[src/rtl/key_logic_gate_pkg.sv]
// key_logic_gate_pkg: mode codes and mode sequencing shared by the key_logic_gate slice
package key_logic_gate_pkg;
    typedef logic [2:0] mode_t;
    localparam mode_t MODE_AND   = 3'd0;
    localparam mode_t MODE_NAND  = 3'd1;
    localparam mode_t MODE_OR    = 3'd2;
    localparam mode_t MODE_NOR   = 3'd3;
    localparam mode_t MODE_XOR   = 3'd4;
    localparam mode_t MODE_XNOR  = 3'd5;
    localparam mode_t MODE_RESET = MODE_NAND;
    localparam mode_t MODE_LAST  = MODE_XNOR;
    function automatic mode_t next_mode(input mode_t m);
        return (m == MODE_LAST) ? MODE_AND : m + 3'd1;
    endfunction
endpackage

[src/rtl/key_logic_gate_if.sv]
// key_logic_gate_if: key pins in, LED pins out
interface key_logic_gate_if #(
    parameter int N_KEYS = 2
);
    logic [N_KEYS-1:0] key_n;
    logic              mode_key_n;
    logic              led_n;
    logic [2:0]        mode_led_n;
    modport master (output key_n, output mode_key_n, input led_n, input mode_led_n);
    modport slave  (input key_n, input mode_key_n, output led_n, output mode_led_n);
endinterface

[src/rtl/key_debounce.sv]
// key_debounce: 2-flop synchroniser plus hold-time debouncer with a press pulse on 1->0
module key_debounce #(
    parameter int DEB_CYCLES = 1000000
) (
    input  logic clk,
    input  logic rst,
    input  logic raw_n,
    output logic level,
    output logic press
);
    localparam int CW = $clog2(DEB_CYCLES);
    logic [1:0]    sync;
    logic [CW-1:0] cnt;
    logic          done;
    assign done  = (cnt == CW'(DEB_CYCLES - 1));
    assign press = level & ~sync[1] & done;
    // Synchronise, then accept a new level only after it has differed for DEB_CYCLES cycles
    always_ff @(posedge clk) begin
        if (rst) begin
            sync  <= 2'b11;
            level <= 1'b1;
            cnt   <= '0;
        end else begin
            sync <= {sync[0], raw_n};
            if (sync[1] == level) cnt <= '0;
            else if (done) begin
                level <= sync[1];
                cnt   <= '0;
            end else cnt <= cnt + 1'b1;
        end
    end
endmodule

[src/rtl/key_logic_gate.sv]
// key_logic_gate: debounced N-key logic gate driving one active-low LED
// Build option KEY_LOGIC_GATE_MODE_SEL_EN adds the mode key, mode register and mode cycling.
module key_logic_gate
    import key_logic_gate_pkg::*;
#(
    parameter int N_KEYS     = 2,
    parameter int DEB_CYCLES = 1000000
) (
    input logic             clk,
    input logic             rst,
    key_logic_gate_if.slave bus
);
    logic [N_KEYS-1:0] level;
    logic [N_KEYS-1:0] unused_press;
    mode_t             mode;
    logic              gate_res;
    for (genvar k = 0; k < N_KEYS; k++) begin : g_key
        key_debounce #(.DEB_CYCLES(DEB_CYCLES)) u_deb (
            .clk(clk), .rst(rst), .raw_n(bus.key_n[k]), .level(level[k]), .press(unused_press[k])
        );
    end
`ifdef KEY_LOGIC_GATE_MODE_SEL_EN
    logic mode_press;
    logic unused_mode_level;
    key_debounce #(.DEB_CYCLES(DEB_CYCLES)) u_mode_deb (
        .clk(clk), .rst(rst), .raw_n(bus.mode_key_n), .level(unused_mode_level), .press(mode_press)
    );
    // Advance the mode once per debounced mode-key press, wrapping after XNOR
    always_ff @(posedge clk) begin
        mode <= rst ? MODE_RESET : mode_press ? next_mode(mode) : mode;
    end
`else
    logic unused_mode_key;
    assign unused_mode_key = bus.mode_key_n;
    assign mode            = MODE_RESET;
`endif
    // Gate across all debounced levels; unreachable codes 6 and 7 behave as NAND
    always_comb begin
        gate_res = (mode == MODE_AND)  ? &level  :
                   (mode == MODE_OR)   ? |level  :
                   (mode == MODE_NOR)  ? ~|level :
                   (mode == MODE_XOR)  ? ^level  :
                   (mode == MODE_XNOR) ? ~^level : ~&level;
    end
    // Register the gate result straight onto the LED pin
    always_ff @(posedge clk) begin
        bus.led_n <= rst ? 1'b0 : gate_res;
    end
    assign bus.mode_led_n = ~mode;
endmodule

[src/flat_wrapper.sv]
// flat-port wrapper written by rule: the top's interface ports become plain ports
module key_logic_gate_flat import key_logic_gate_pkg::*;
#(
    parameter int N_KEYS     = 2,
    parameter int DEB_CYCLES = 1000000
)
  (clk, rst, bus_key_n, bus_mode_key_n, bus_led_n, bus_mode_led_n);
  key_logic_gate_if #(.N_KEYS(N_KEYS)) bus_i ();
  input logic clk;
  input logic rst;
  input wire logic [$bits(bus_i.key_n)-1:0] bus_key_n;
  input wire logic [$bits(bus_i.mode_key_n)-1:0] bus_mode_key_n;
  output wire logic [$bits(bus_i.led_n)-1:0] bus_led_n;
  output wire logic [$bits(bus_i.mode_led_n)-1:0] bus_mode_led_n;
  assign bus_i.key_n = bus_key_n;
  assign bus_i.mode_key_n = bus_mode_key_n;
  assign bus_led_n = bus_i.led_n;
  assign bus_mode_led_n = bus_i.mode_led_n;
  key_logic_gate #(.N_KEYS(N_KEYS), .DEB_CYCLES(DEB_CYCLES)) u_core (.clk(clk), .rst(rst), .bus(bus_i));
endmodule
[config.mk]
export PLATFORM = asap7
export DESIGN_NAME = key_logic_gate_flat
export DESIGN_NICKNAME = d
export VERILOG_FILES = /design/src/rtl/key_logic_gate_pkg.sv /design/src/rtl/key_logic_gate_if.sv /design/src/rtl/key_debounce.sv /design/src/rtl/key_logic_gate.sv /design/src/flat_wrapper.sv
export SDC_FILE = /design/constraint.sdc
export NUM_CORES = 1
export LEC_CHECK = 0
export ABC_CLOCK_PERIOD_IN_PS = 372
export BUFFER_PORTS_ARGS = -buffer_cell BUFx2_ASAP7_75t_R
export CAP_MARGIN = 30
export CORE_MARGIN = 1
export CORE_UTILIZATION = 30
export CORNER = TC
export DETAILED_ROUTE_END_ITERATION = 12
export HOLD_SLACK_MARGIN = 2.0
export PLACE_DENSITY = 0.44
export RECOVER_POWER = 25
export SLEW_MARGIN = 30
export SYNTH_ARGS = -nofsm -noshare
export SYNTH_HDL_FRONTEND = slang
export SYNTH_SLANG_ARGS = --single-unit
[constraint.sdc]
# times in ps, capacitances in fF
create_clock -name clk -period 372 [get_ports clk]
set_clock_uncertainty 10 [all_clocks]
set_input_delay 37.2 -clock clk [delete_from_list [all_inputs] [get_ports clk]]
set_output_delay 37.2 -clock clk [all_outputs]
set_load 5 [all_outputs]
Word-level counts from Yosys, hierarchy flattened --
Cells that the tools add are included.
Cells by class: $add $sub $neg 2, multiply operators 0, div/mod/pow operators 0, order comparisons 0, equal/unequal tests 4, shifts and indexed selects 0, muxes and demuxes 0, bitwise operators 2, reductions and logical operators 6
Operators by type and width (number):
- $add A20 B1 Y20 const B | 2
- $eq A20 B20 Y1 const B | 2
- $reduce_and A2 Y1 | 3
- $reduce_or A3 Y1 | 2
- $eq A1 B1 Y1 | 2
- $not A1 Y1 | 2
- $logic_not A1 Y1 | 1
Word-level totals: register bits after elaboration 47, bits in latches 0, bits in writable memories 0, ROM bits 0, input port bits 5, output and inout port bits 4, word-level logic and storage cells 21, memories 0

Logic depth before layout (Yosys ltp) --
Gate-level depths: netlist (run 1).
depth in word-level cells 3, mapped depth 6, gate-level depth less buffers 5

By module --
Synthesis (run 1) repeated with hierarchy kept, for this count alone.
Unflattened totals: cell total of the unflattened synthesis 224, area total of the unflattened synthesis 30.297 µm²
By module, submodules not included:
- key_debounce | instances 2, cells an instance 108, area an instance 14.770 µm², seq. area each 6.707 µm²
- key_logic_gate | instances 1, cells an instance 8, area an instance 0.758 µm², seq. area each 0.292 µm²

Worst setup path after synthesis (run 1) --
No wires, ideal clock.
path kind flip-flop to flip-flop, from register u_core.g_key[0].u_deb.cnt[0], to register u_core.g_key[0].u_deb.cnt[17], library setup time 14.9 ps, data arrival time 280.9 ps, setup slack 66.2 ps, stages on the path, launching flop included 7, clock period less this slack 305.8 ps, cells stage by stage DFFHQNx1 OR5x1 OR4x1 BUFx6f OR3x1 XOR2x2 AND2x4
Between the ends: cells in the longest elaborated chain, start to end 2, elaborated cells between the ends (all ways) 3, classes of those cells add/sub: 1; eq/ne: 1; reduce/logical: 1
RTL lines:
- start: declaration | RTL line key_debounce.sv:13 | logic [CW-1:0] cnt;
- start signal: assignment | RTL line key_debounce.sv:29 | end else cnt <= cnt + 1'b1;
- branches (longest 2 deep; another with $add A20 B1 Y20)
Parallel ways; which one is timed is not known. A chain may end at the register's enable or synchronous reset.

Worst setup path after layout (run 1) --
from register u_core.g_key[0].u_deb.cnt[1], to register u_core.g_key[0].u_deb.cnt[17]
The elaborated chain is that of the path after synthesis.

==> out/results.tsv, run 1 <==
stage	metric	value	unit
outcome	status	complete, no violations	
cts	CTS resizes	0	
placed_design	input/output buffers	4	
sta	post-route setup TNS	0	ps
routing	M3 Wirelength	183	um
pwr	Net Sw Frac	23.8	%
routing	DRC marker count from the first detailed-route iteration	30	
synth	Mapped Area	28.8	um2
cts	Clock Latency Late Sink	56	ps
sta	RSZ-0062 raised after global routing	no	
worst_setup_path	CP max FO	10	
routing	DRC viols	0	
sta	endpoints failing setup	0	
layout	commonest non-fill, non-tap cell in the layout	DFFHQNx1	
synth	share of the synthesized area in the top cell type	47.7	%
pwr	switching power	53.0	uW
synth	Synth area leader	DFFHQNx1	
synth	Synth Area per Inst	0.138	um2
routing	WL M4	17	um
synth	library cells used by synthesis	23	
sta	Final period util	90.6	%
routing	drt via density	5.76	
layout	most frequent cells in the layout	DFFHQNx1 (47), NAND2x1 (31), AND3x1 (28), OR3x1 (18), BUFx2 (18)	
routing	Wirelength per Cell	1.35	um
routing	via count	1687	
pwr	clock share of power	30.4	%
synth	post-synthesis cell count	208	
worst_setup_path	critical path required time	408	ps
floorplanning	Die W	11.8	um
floorplanning	Core Region	91.9	um2
routing	wl on M2	182	um
pwr	sequential power share	66.8	%
run	Maximum Capacitance Violations	0	
floorplanning	Starting Density	31.3	%
floorplanning	Die ar.	139	um2
cts	clk root buf	BUFx2	
sta	Slew HR	76.0	%
grt	All-Layer GR Usage	3.81	%
floorplanning	Ports	9	
grt	largest net degree at the start of global routing	18	
floorplanning	Die H	11.8	um
synth	sequential area share after synthesis	47.7	%
cts	CTS max path bufs	2	
min_path	worst hold path type	input pin to register	
pwr	Logic pwr share	2.8	%
layout	Area Overhead vs Synth	10.2	%
synth	YS warnings	1	
pwr	Pint	170	uW
cts	total setup buffers inserted after CTS	0	
worst_setup_path	Setup Crit Path Kind	register to register	
layout	Nets	227	
pwr	total power density per cell area	7040	nW/um2
min_path	hold depth	4	
routing	Post-DRT Antenna Nets	0	
synth	Synth area leaders	DFFHQNx1 (48%), NAND2x1 (9.4%), AND3x1 (8.5%), OR3x1 (5.5%), XOR2x2 (4.5%)	
worst_setup_path	CP Launch Type	register	
grt	first-pass GRT wire length	684	um
placed_design	Placer Congestion	0.505	
cts	H-tree depth	2	
worst_setup_path	Worst Path Arrival	373	ps
sta	Max Fclk	2.97	GHz
layout	Ant. Diodes	0	
cts	CTS tree	done	
cts	Sink Count	47	
routing	top routing layer used	M5	
placed_design	dpl hpwl	275	um
synth	Synth Register Bits	47	
sta	crit path time final	337	ps
cts	CTS Buf Count	5	
layout	fillcell total	440	
grt	Overflow after GRT	0	
worst_setup_path	Crit. End Element	register	
grt	vias in the first global route	1569	
routing	1st-pass router iterations	5	
sta	Worst Tran Pin Value	76.9	ps
layout	share of cells above drive strength 1	26.9	%
sta	final hold vios	0	
routing	DRT Wirelength	396	um
pwr	Design Power	223	uW
cts	clock slew at the register clock pins of the worst setup and hold paths	43	ps
pwr	maximum VDD drop	0.00167	V
pwr	Lkg Pwr	0.0270	uW
worst_setup_path	cells on worst reg2reg path	5	
sta	Slew Limit Fails	0	
floorplanning	Core Rows	35	
==> state kept, by name, summed over array words and instances (netlist names) <==
name,count
u_core.g_key.u_deb.cnt,40
u_core.g_key.u_deb.sync,4
u_core.g_key.u_deb.level,2
u_core.bus.led_n,1
==> kinds of logic (layout without fill, tap and decap cells) <==
logic type | Yosys count | in the layout | synth area share [%]
flip-flops | 47 | 47 | 47.7
AO/OA/AOI/OAI | 15 | 15 | 5.78
XOR/XNOR | 9 | 9 | 5.02
AND/OR/NAND/NOR | 119 | 119 | 37.7
buffers and inverters | 16 | 30 | 3.55
other | 2 | 3 | 0.304
==> path summary, 6_finish.rpt <==
check | end | from | slack, ps
min reg2reg | u_core.g_key[0].u_deb.sync[1]$_SDFF_PP1_ | u_core.g_key[0].u_deb.sync[0]$_SDFF_PP1_ | 34
max | u_core.g_key[0].u_deb.cnt[17]$_SDFF_PP0_ | u_core.g_key[0].u_deb.cnt[1]$_SDFF_PP0_ | 35
max reg2reg | u_core.g_key[0].u_deb.cnt[17]$_SDFF_PP0_ | u_core.g_key[0].u_deb.cnt[1]$_SDFF_PP0_ | 35
min | u_core.g_key[0].u_deb.sync[0]$_SDFF_PP1_ | bus_key_n[0] | 19
==> what timing repair did <==
item | 4_1_cts | 5_1_grt
endpoints found under the hold margin | 6 | 1
hold buffers | 6 | 1
setup endpoints to repair | 0 | 0
==> critical path: stages (launching register included) <==
cell      delay (ps)
DFFHQNx1          72
OR5x1             65
OR4x1             72
OR3x1             49
XOR2x2            39
AND2x4            18
==> power groups by stage <==
stage / registers [uW] / clock network, uW / logic [uW]
2_1_floorplan: 156 / 0 / 4.61
3_3_place_gp: 156 / 0 / 5.08
3_5_place_dp: 156 / 0 / 5.06
4_1_cts: 149 / 69.8 / 6.09
5_1_grt: 149 / 73.5 / 6.54
6_report: 149 / 67.9 / 6.20
==> layer usage <==
layer,track usage (%),vias to the layer above
M1,-,732
M2,8.95,899
M3,6.88,44
M4,1.40,12
M5,1.53,0
M6,0,0
M7,0,-
==> metrics by stage <==
stage	std cells	cell area, um2	worst slack [ps]	hold WS, ps	util, %
final	293	31.7	35.1	19.4	34.5
after global routing	293	31.7	22.6	16.7	34.5
after CTS	292	31.7	35.7	3.90	34.5
after detailed placement	278	30.6	41.0	36.4	33.3
after global placement	278	30.6	40.8	35.8	33.3
after floorplan	209	28.8	66.2	32.9	-
==> layout make-up <==
type | count | area [um2] | share of cell area (%)
multi-input combinational | 143 | 13.9 | 43.9
clock inverter | 2 | 0.146 | 0.460
clock buffer | 6 | 0.437 | 1.38
tie | 3 | 0.131 | 0.414
inverter | 10 | 0.437 | 1.38
timing repair buffer | 12 | 0.875 | 2.76
sequential | 47 | 13.7 | 43.2
tap | 70 | 2.04 | 6.44
==> cell usage after synthesis, drive strengths merged <==
cell	instances
TIELO	1
INV	10
OAI21	9
OR4	10
XNOR2	1
AO21	2
AND2	10
OR2	13
OR5	5
TIEHI	1
AND3	31
XOR2	8
OA21	2
NAND2	31
OR3	19
BUF	6
DFFHQN	47
OA211	2
No activity file was read; power rests on OpenSTA's default activity.
==> inputs of run 2 (changes only) <==
- ABC_AREA: default -> 1
==> out/results.tsv, run 2 <==
stage	metric	value	unit	change
synth	sequential area share after synthesis	35.4	%	was 47.7%
outcome	status	complete, no violations		unchanged
sta	endpoints failing setup	0		unchanged
synth	top-count cell post-synth	NOR2x1		was DFFHQNx1
worst_setup_path	WP buf/inv	2		was 0
run	Maximum Capacitance Violations	0		unchanged
worst_setup_path	reg2reg end	u_core.g_key[0].u_deb.cnt[17]$_SDFF_PP0_		unchanged
cts	CTS max path bufs	2		unchanged
cts	total setup buffers inserted after CTS	0		unchanged
worst_setup_path	cells on worst reg2reg path	6		was 5
worst_setup_path	reg2reg start	u_core.g_key[0].u_deb.cnt[0]$_SDFF_PP0_		was u_core.g_key[0].u_deb.cnt[1]$_SDFF_PP0_
pwr	switching power	55.3	uW	was 53.0 uW
routing	DRC marker count from the first detailed-route iteration	38		was 30
layout	max reg flops	40		unchanged
synth	share of the synthesized area in the top cell type	35.4	%	was 47.7%
layout	share of cells above drive strength 1	23.9	%	was 26.9%
worst_setup_path	cell depth of the worst setup path	6		was 5
routing	DRT Wirelength	524	um	was 396 um
sta	Final period util	81.1	%	was 90.6%
placed_design	pre-CTS setup slack	66.1	ps	was 41.0 ps
cts	clk root buf	BUFx4		was BUFx2
layout	Regs by FF count	u_core.g_key.u_deb.cnt x40, u_core.g_key.u_deb.sync x4, u_core.g_key.u_deb.level x2		unchanged
synth	Synth area leader	DFFHQNx1		unchanged
layout	Area Overhead vs Synth	7.80	%	was 10.2%
synth	Post-synth top cells	NOR2x1 (60), DFFHQNx1 (47), NAND2x1 (30), INVx1 (22), AO21x1 (17)		was DFFHQNx1 (47), NAND2x1 (31), AND3x1 (28), OR3x1 (18), OR2x2 (13)
sta	Max Fclk	3.31	GHz	was 2.97 GHz
min_path	worst hold path type	input pin to register		unchanged
synth	Async SR Flop Fraction	0	%	unchanged
cts	Clock Latency Late Sink	59	ps	was 56 ps
synth	post-synthesis cell count	289		was 208
placed_design	input/output buffers	4		unchanged
layout	fillcell total	605		was 440
grt	All-Layer GR Usage	3.96	%	was 3.81%
floorplanning	Die W	13.4	um	was 11.8 um
routing	Wirelength per Cell	1.37	um	was 1.35 um
placed_design	Placer Congestion	0.497		was 0.505
cts	CTS Buf Count	5		unchanged
sta	final hold vios	0		unchanged
worst_setup_path	Setup crit end	u_core.g_key[0].u_deb.cnt[17]$_SDFF_PP0_		unchanged
layout	Nets	305		was 227
pwr	Pint	193	uW	was 170 uW
pwr	Logic pwr share	2.7	%	was 2.8%
floorplanning	Starting Density	31.0	%	was 31.3%
worst_setup_path	CP Cell Sequence	NOR2x1 -> NAND2x1 -> BUFx3 -> OAI21x1 -> BUFx3 -> AOI21x1		was OR5x1 -> OR4x1 -> OR3x1 -> XOR2x2 -> AND2x4
synth	Mapped Area	38.7	um2	was 28.8 um2
grt	largest net degree at the start of global routing	15		was 18
floorplanning	Core Region	125	um2	was 91.9 um2
cts	clock slew at the register clock pins of the worst setup and hold paths	28	ps	was 43 ps
cts	Sink Count	47		unchanged
worst_setup_path	crit path from	u_core.g_key[0].u_deb.cnt[0]$_SDFF_PP0_		was u_core.g_key[0].u_deb.cnt[1]$_SDFF_PP0_
worst_setup_path	Worst path top cell family by delay	simple AND/OR/NAND/NOR gates		unchanged
layout	Biggest register	u_core.g_key.u_deb.cnt		unchanged
routing	DRC viols	0		unchanged
worst_setup_path	CP Launch Type	register		unchanged
pwr	maximum VDD drop	0.00164	V	was 0.00167 V
synth	top_reg_cell synth	DFFHQNx1		unchanged
grt	Overflow after GRT	0		unchanged
floorplanning	Die H	13.4	um	was 11.8 um
floorplanning	Die ar.	178	um2	was 139 um2
routing	drt via density	5.35		was 5.76
pwr	total power density per cell area	5960	nW/um2	was 7040 nW/um2
placed_design	dpl hpwl	386	um	was 275 um
pwr	Lkg Pwr	0.0330	uW	was 0.0270 uW
synth	YS warnings	1		unchanged
sta	Worst Tran Pin Value	99.4	ps	was 76.9 ps
worst_setup_path	critical path required time	409	ps	was 408 ps
pwr	Net Sw Frac	22.2	%	was 23.8%
layout	commonest non-fill, non-tap cell in the layout	NOR2x1		was DFFHQNx1
sta	RSZ-0062 raised after global routing	no		unchanged
pwr	sequential power share	60.1	%	was 66.8%
sta	crit path time final	302	ps	was 337 ps
worst_setup_path	Crit. End Element	register		unchanged
layout	most frequent cells in the layout	NOR2x1 (60), DFFHQNx1 (47), NAND2x1 (31), INVx1 (22), AO21x1 (17)		was DFFHQNx1 (47), NAND2x1 (31), AND3x1 (28), OR3x1 (18), BUFx2 (18)
grt	first-pass GRT wire length	907	um	was 684 um
worst_setup_path	Setup Crit Path Kind	register to register		unchanged
synth	library cells used by synthesis	26		was 23
worst_setup_path	most frequent CP cell	BUFx3		
worst_setup_path	Largest stage delay, worst path	66	ps	was 72 ps
routing	via count	2049		was 1687
min_path	hold depth	4		unchanged
worst_setup_path	Worst Path Arrival	338	ps	was 373 ps
sta	final worst slack	70.3	ps	was 35.1 ps
worst_setup_path	Reg2Reg Setup Slack	70	ps	was 35 ps
grt	vias in the first global route	1999		was 1569
cts	CTS resizes	0		unchanged
sta	post-route setup TNS	0	ps	unchanged
synth	Synth Area per Inst	0.134	um2	was 0.138 um2
sta	Slew HR	68.9	%	was 76.0%
synth	Synth Register Bits	47		unchanged
routing	Post-DRT Antenna Nets	0		unchanged
floorplanning	Ports	9		unchanged
sta	Slew Limit Fails	0		unchanged
cts	CTS tree	done		unchanged
synth	Synth area leaders	DFFHQNx1 (35%), NOR2x1 (14%), NAND2x1 (6.8%), XOR2x2 (6.6%), NAND3x1 (5.4%)		was DFFHQNx1 (48%), NAND2x1 (9.4%), AND3x1 (8.5%), OR3x1 (5.5%), XOR2x2 (4.5%)
routing	1st-pass router iterations	2		was 5
layout	Ant. Diodes	0		unchanged
pwr	clock share of power	37.1	%	was 30.4%
floorplanning	Core Rows	41		was 35
cts	H-tree depth	2		unchanged
worst_setup_path	CP max FO	9		was 10
worst_setup_path	slowest CP cell	DFFHQNx1		was OR4x1
## run 2: layout make-up
class	instances	area (um2)	area share, %
Inverter	25	1.17	2.80
Tap cell	82	2.39	5.73
Clock inverter	1	0.0729	0.175
Clock buffer	7	0.831	1.99
Multi-Input combinational cell	207	22.5	53.9
Tie cell	3	0.131	0.315
Sequential cell	47	13.7	32.9
Timing Repair Buffer	11	0.919	2.20
## run 2: what timing repair did
item                                    in CTS  in global routing
hold buffers                                 3                  0
endpoints found under the hold margin        6                  0
endpoints found under the setup margin       0                  0
## run 2: tightest hold or removal path: stages
cell and delay (ps):
BUFx2 15, BUFx2 24, AOI21x1 11, NAND2x1 8
## run 2: power groups by stage
stage	clock network, uW	logic (uW)	registers (uW)
after floorplan	0	6.87	156
after global placement	0	6.27	156
after detailed placement	0	6.27	156
after CTS	95.0	6.79	149
after global routing	100	7.10	149
final	92.3	6.73	149
## run 2: kinds of logic (layout without fill, tap and decap cells)
kind of cell	after synthesis	in the layout	synth area share [%]
and+or+nand+nor	148	148	39.4
AOI/OAI and AO/OA	37	37	9.76
buffers and inverters	33	44	6.07
DFF	47	47	35.4
xor gates and xnor gates	22	22	9.12
other	2	3	0.226
## run 2: worst min path at each step
stage / startpoint / end / slack (ps)
final: rst / u_core.g_key[1].u_deb.level$_SDFFE_PP1P_ / 10
after global routing: rst / u_core.g_key[1].u_deb.level$_SDFFE_PP1P_ / 7
after CTS: rst / u_core.g_key[1].u_deb.level$_SDFFE_PP1P_ / 8
after detailed placement: u_core.g_key[0].u_deb.sync[0]$_SDFF_PP1_ / u_core.g_key[0].u_deb.sync[1]$_SDFF_PP1_ / 36
after global placement: u_core.g_key[0].u_deb.sync[0]$_SDFF_PP1_ / u_core.g_key[0].u_deb.sync[1]$_SDFF_PP1_ / 36
after floorplan: u_core.g_key[0].u_deb.sync[0]$_SDFF_PP1_ / u_core.g_key[0].u_deb.sync[1]$_SDFF_PP1_ / 36
## run 2: through the flow
step	utilization, %	power, uW	hold slack [ps]	instance area [um2]	instances
2_1_floorplan	-	163	35.7	38.7	290
3_3_place_gp	32.5	162	36.0	40.6	372
3_5_place_dp	32.5	162	36.0	40.6	372
4_1_cts	33.4	251	8.44	41.8	383
5_1_grt	33.4	257	7.40	41.7	383
6_report	33.4	249	9.66	41.7	383
## run 2: layer usage
| metal | up-vias | wire length, um | GRT usage (%) |
|---|---|---|---|
| M4 | 7 | 18 | 1.41 |
| M5 | 0 | 10 | 1.30 |
| M2 | 1093 | 263 | 9.72 |
| M1 | 923 | - | - |
| M6 | 0 | 0 | 0 |
| M7 | - | 0 | 0 |
| M3 | 26 | 232 | 7.08 |
==> inputs of run 3 (changes only) <==
- ABC_CLOCK_PERIOD_IN_PS: 372 -> 261
- PLACE_DENSITY: 0.44 -> 0.45
- clock period: 372 -> 261 ps (I/O delays scaled with it)
==> out/results.tsv, run 3 (synthesized netlist as in run 2, its figures left out) <==
stage	metric	value	unit	change
cts	Clock Latency Late Sink	58	ps	was 59 ps
grt	Overflow after GRT	0		unchanged
sta	Min Hold Slack	3.29	ps	was 9.66 ps
sta	RSZ-0062 raised after global routing	no		unchanged
worst_setup_path	Crit. End Element	register		unchanged
sta	Worst Tran Pin Value	79.1	ps	was 99.4 ps
cts	# hold bufs at CTS	6		was 3
pwr	Design Power	337	uW	was 249 uW
worst_setup_path	cells on worst reg2reg path	6		unchanged
grt	All-Layer GR Usage	4.23	%	was 3.96%
cts	clk root buf	BUFx4		unchanged
placed_design	dpl hpwl	414	um	was 386 um
min_path	hold depth	4		unchanged
worst_setup_path	Worst Path Arrival	283	ps	was 338 ps
sta	post-route setup TNS	0	ps	unchanged
layout	most frequent cells in the layout	NOR2x1 (60), DFFHQNx1 (46), NAND2x1 (30), BUFx3 (28), INVx1 (22)		was NOR2x1 (60), DFFHQNx1 (47), NAND2x1 (31), INVx1 (22), AO21x1 (17)
worst_setup_path	Largest stage delay, worst path	66	ps	about the same
cts	clock slew at the register clock pins of the worst setup and hold paths	27	ps	was 28 ps
layout	max reg flops	40		unchanged
sta	Final period util	94.6	%	was 81.1%
layout	Regs by FF count	u_core.g_key.u_deb.cnt x40, u_core.g_key.u_deb.sync x4, u_core.g_key.u_deb.level x2		unchanged
pwr	total power density per cell area	7630	nW/um2	was 5960 nW/um2
layout	Area Overhead vs Synth	14.1	%	was 7.80%
min_path	Hold Path End	u_core.g_key[1].u_deb.sync[1]$_SDFF_PP1_		was u_core.g_key[1].u_deb.level$_SDFFE_PP1P_
floorplanning	Core Region	125	um2	unchanged
worst_setup_path	Reg2Reg Setup Slack	14	ps	was 70 ps
min_path	HP Start	rst		unchanged
layout	Nets	334		was 305
cts	total setup buffers inserted after CTS	0		unchanged
pwr	Lkg Pwr	0.0385	uW	was 0.0330 uW
worst_setup_path	slowest CP cell	DFFHQNx1		unchanged
worst_setup_path	Worst path top cell family by delay	simple AND/OR/NAND/NOR gates		unchanged
cts	CTS Buf Count	5		unchanged
layout	Ant. Diodes	0		unchanged
routing	DRC marker count from the first detailed-route iteration	24		was 38
layout	Biggest register	u_core.g_key.u_deb.cnt		unchanged
routing	Wirelength per Cell	1.34	um	was 1.37 um
sta	Max Fclk	4.05	GHz	was 3.31 GHz
floorplanning	Die W	13.4	um	unchanged
sta	Slew HR	75.3	%	was 68.9%
sta	crit path time final	247	ps	was 302 ps
cts	CTS max path bufs	2		unchanged
floorplanning	Die H	13.4	um	unchanged
worst_setup_path	CP Launch Type	register		unchanged
layout	register area	13.7	um2	about the same
cts	CTS tree	done		unchanged
worst_setup_path	Setup Crit Path Kind	register to register		unchanged
layout	fillcell total	614		was 605
worst_setup_path	reg2reg end	u_core.g_key[0].u_deb.cnt[11]$_SDFF_PP0_		was u_core.g_key[0].u_deb.cnt[17]$_SDFF_PP0_
routing	via count	2189		was 2049
sta	endpoints failing setup	0		unchanged
worst_setup_path	reg2reg start	u_core.g_key[0].u_deb.cnt[2]$_SDFF_PP0_		was u_core.g_key[0].u_deb.cnt[0]$_SDFF_PP0_
routing	Post-DRT Antenna Nets	0		unchanged
worst_setup_path	CP Cell Sequence	NOR2x1 -> NAND2x1 -> BUFx3 -> NOR3x1 -> XOR2x2 -> NOR2x2		was NOR2x1 -> NAND2x1 -> BUFx3 -> OAI21x1 -> BUFx3 -> AOI21x1
placed_design	input/output buffers	4		unchanged
grt	largest net degree at the start of global routing	19		was 15
sta	final hold vios	0		unchanged
worst_setup_path	WP buf/inv	1		was 2
floorplanning	Ports	9		unchanged
floorplanning	Die ar.	178	um2	unchanged
run	Maximum Capacitance Violations	0		unchanged
min_path	worst hold path type	input pin to register		unchanged
pwr	maximum VDD drop	0.00226	V	was 0.00164 V
placed_design	Placer Congestion	0.496		was 0.497
worst_setup_path	CP max FO	5		was 9
cts	CTS resizes	0		unchanged
routing	DRT Wirelength	552	um	was 524 um
cts	Sink Count	47		unchanged
grt	vias in the first global route	2282		was 1999
floorplanning	Starting Density	31.0	%	unchanged
layout	commonest non-fill, non-tap cell in the layout	NOR2x1		unchanged
outcome	status	complete, no violations		unchanged
routing	DRC viols	0		unchanged
layout	Multi-input gate area	22.6	um2	was 22.5 um2
routing	1st-pass router iterations	2		unchanged
worst_setup_path	critical path required time	297	ps	was 409 ps
cts	H-tree depth	2		unchanged
floorplanning	Core Rows	41		unchanged
grt	first-pass GRT wire length	982	um	was 907 um
layout	share of cells above drive strength 1	31.2	%	was 23.9%
routing	drt via density	5.31		was 5.35
sta	Slew Limit Fails	0		unchanged
[run 3: changes by cell type in the layout (fill, tap and decap cells not counted), sizes merged]
cell / before / now
BUF: 18 / 48
INV: 26 / 25
[run 3: layout make-up]
class | instances | area share [%]
clock buffer | 8 | 1.65
inverter | 25 | 2.64
multi-input combinational | 207 | 51.1
sequential | 47 | 31.1
tap | 82 | 5.41
tie | 3 | 0.297
timing repair buffer | 40 | 7.86
[run 3: worst max-delay path by stage]
stage	startpoint	to	slack, ps	cells past startpoint
floorplan	u_core.g_key[0].u_deb.cnt[15]$_SDFF_PP0_	u_core.g_key[0].u_deb.cnt[14]$_SDFF_PP0_	0.5	8
global placement	u_core.g_key[0].u_deb.cnt[2]$_SDFF_PP0_	u_core.g_key[0].u_deb.cnt[0]$_SDFF_PP0_	14	6
detailed placement	u_core.g_key[0].u_deb.cnt[2]$_SDFF_PP0_	u_core.g_key[0].u_deb.cnt[0]$_SDFF_PP0_	13	6
CTS	u_core.g_key[1].u_deb.cnt[7]$_SDFF_PP0_	u_core.g_key[1].u_deb.cnt[18]$_SDFF_PP0_	13	7
global route	u_core.g_key[1].u_deb.cnt[17]$_SDFF_PP0_	u_core.g_key[1].u_deb.cnt[18]$_SDFF_PP0_	3	7
finish	u_core.g_key[0].u_deb.cnt[2]$_SDFF_PP0_	u_core.g_key[0].u_deb.cnt[11]$_SDFF_PP0_	14	6
[run 3: per-layer routing]
metal  vias up  track usage, %  wire length [um]
M7           -               0                 0
M6           0               0                 0
M5           0            1.37                11
M4           9            1.32                16
M3          19            7.92               253
M2        1180            10.1               270
M1         981               -                 -
[run 3: worst reg2reg max path, stage delays in order (launching register included)]
cell and delay (ps):
DFFHQNx1 66, NOR2x1 22, NAND2x1 28, BUFx3 29, NOR3x1 28, XOR2x2 42, NOR2x2 10
[run 3: through the flow]
stage / cell area (um2) / util (%) / std cells / setup slack (ps)
finish: 44.2 / 35.3 / 412 / 14.1
global route: 44.2 / 35.3 / 412 / 3.26
CTS: 44.2 / 35.3 / 412 / 12.8
detailed placement: 43.0 / 34.4 / 398 / 12.6
global placement: 43.0 / 34.4 / 398 / 13.8
floorplan: 38.8 / - / 290 / 0.467
[run 3: where the power goes]
| group | switching, uW | internal [uW] |
|---|---|---|
| Combinational | 6.35 | 4.41 |
| Clock | 67.0 | 46.2 |
| Sequential | 0.667 | 212 |
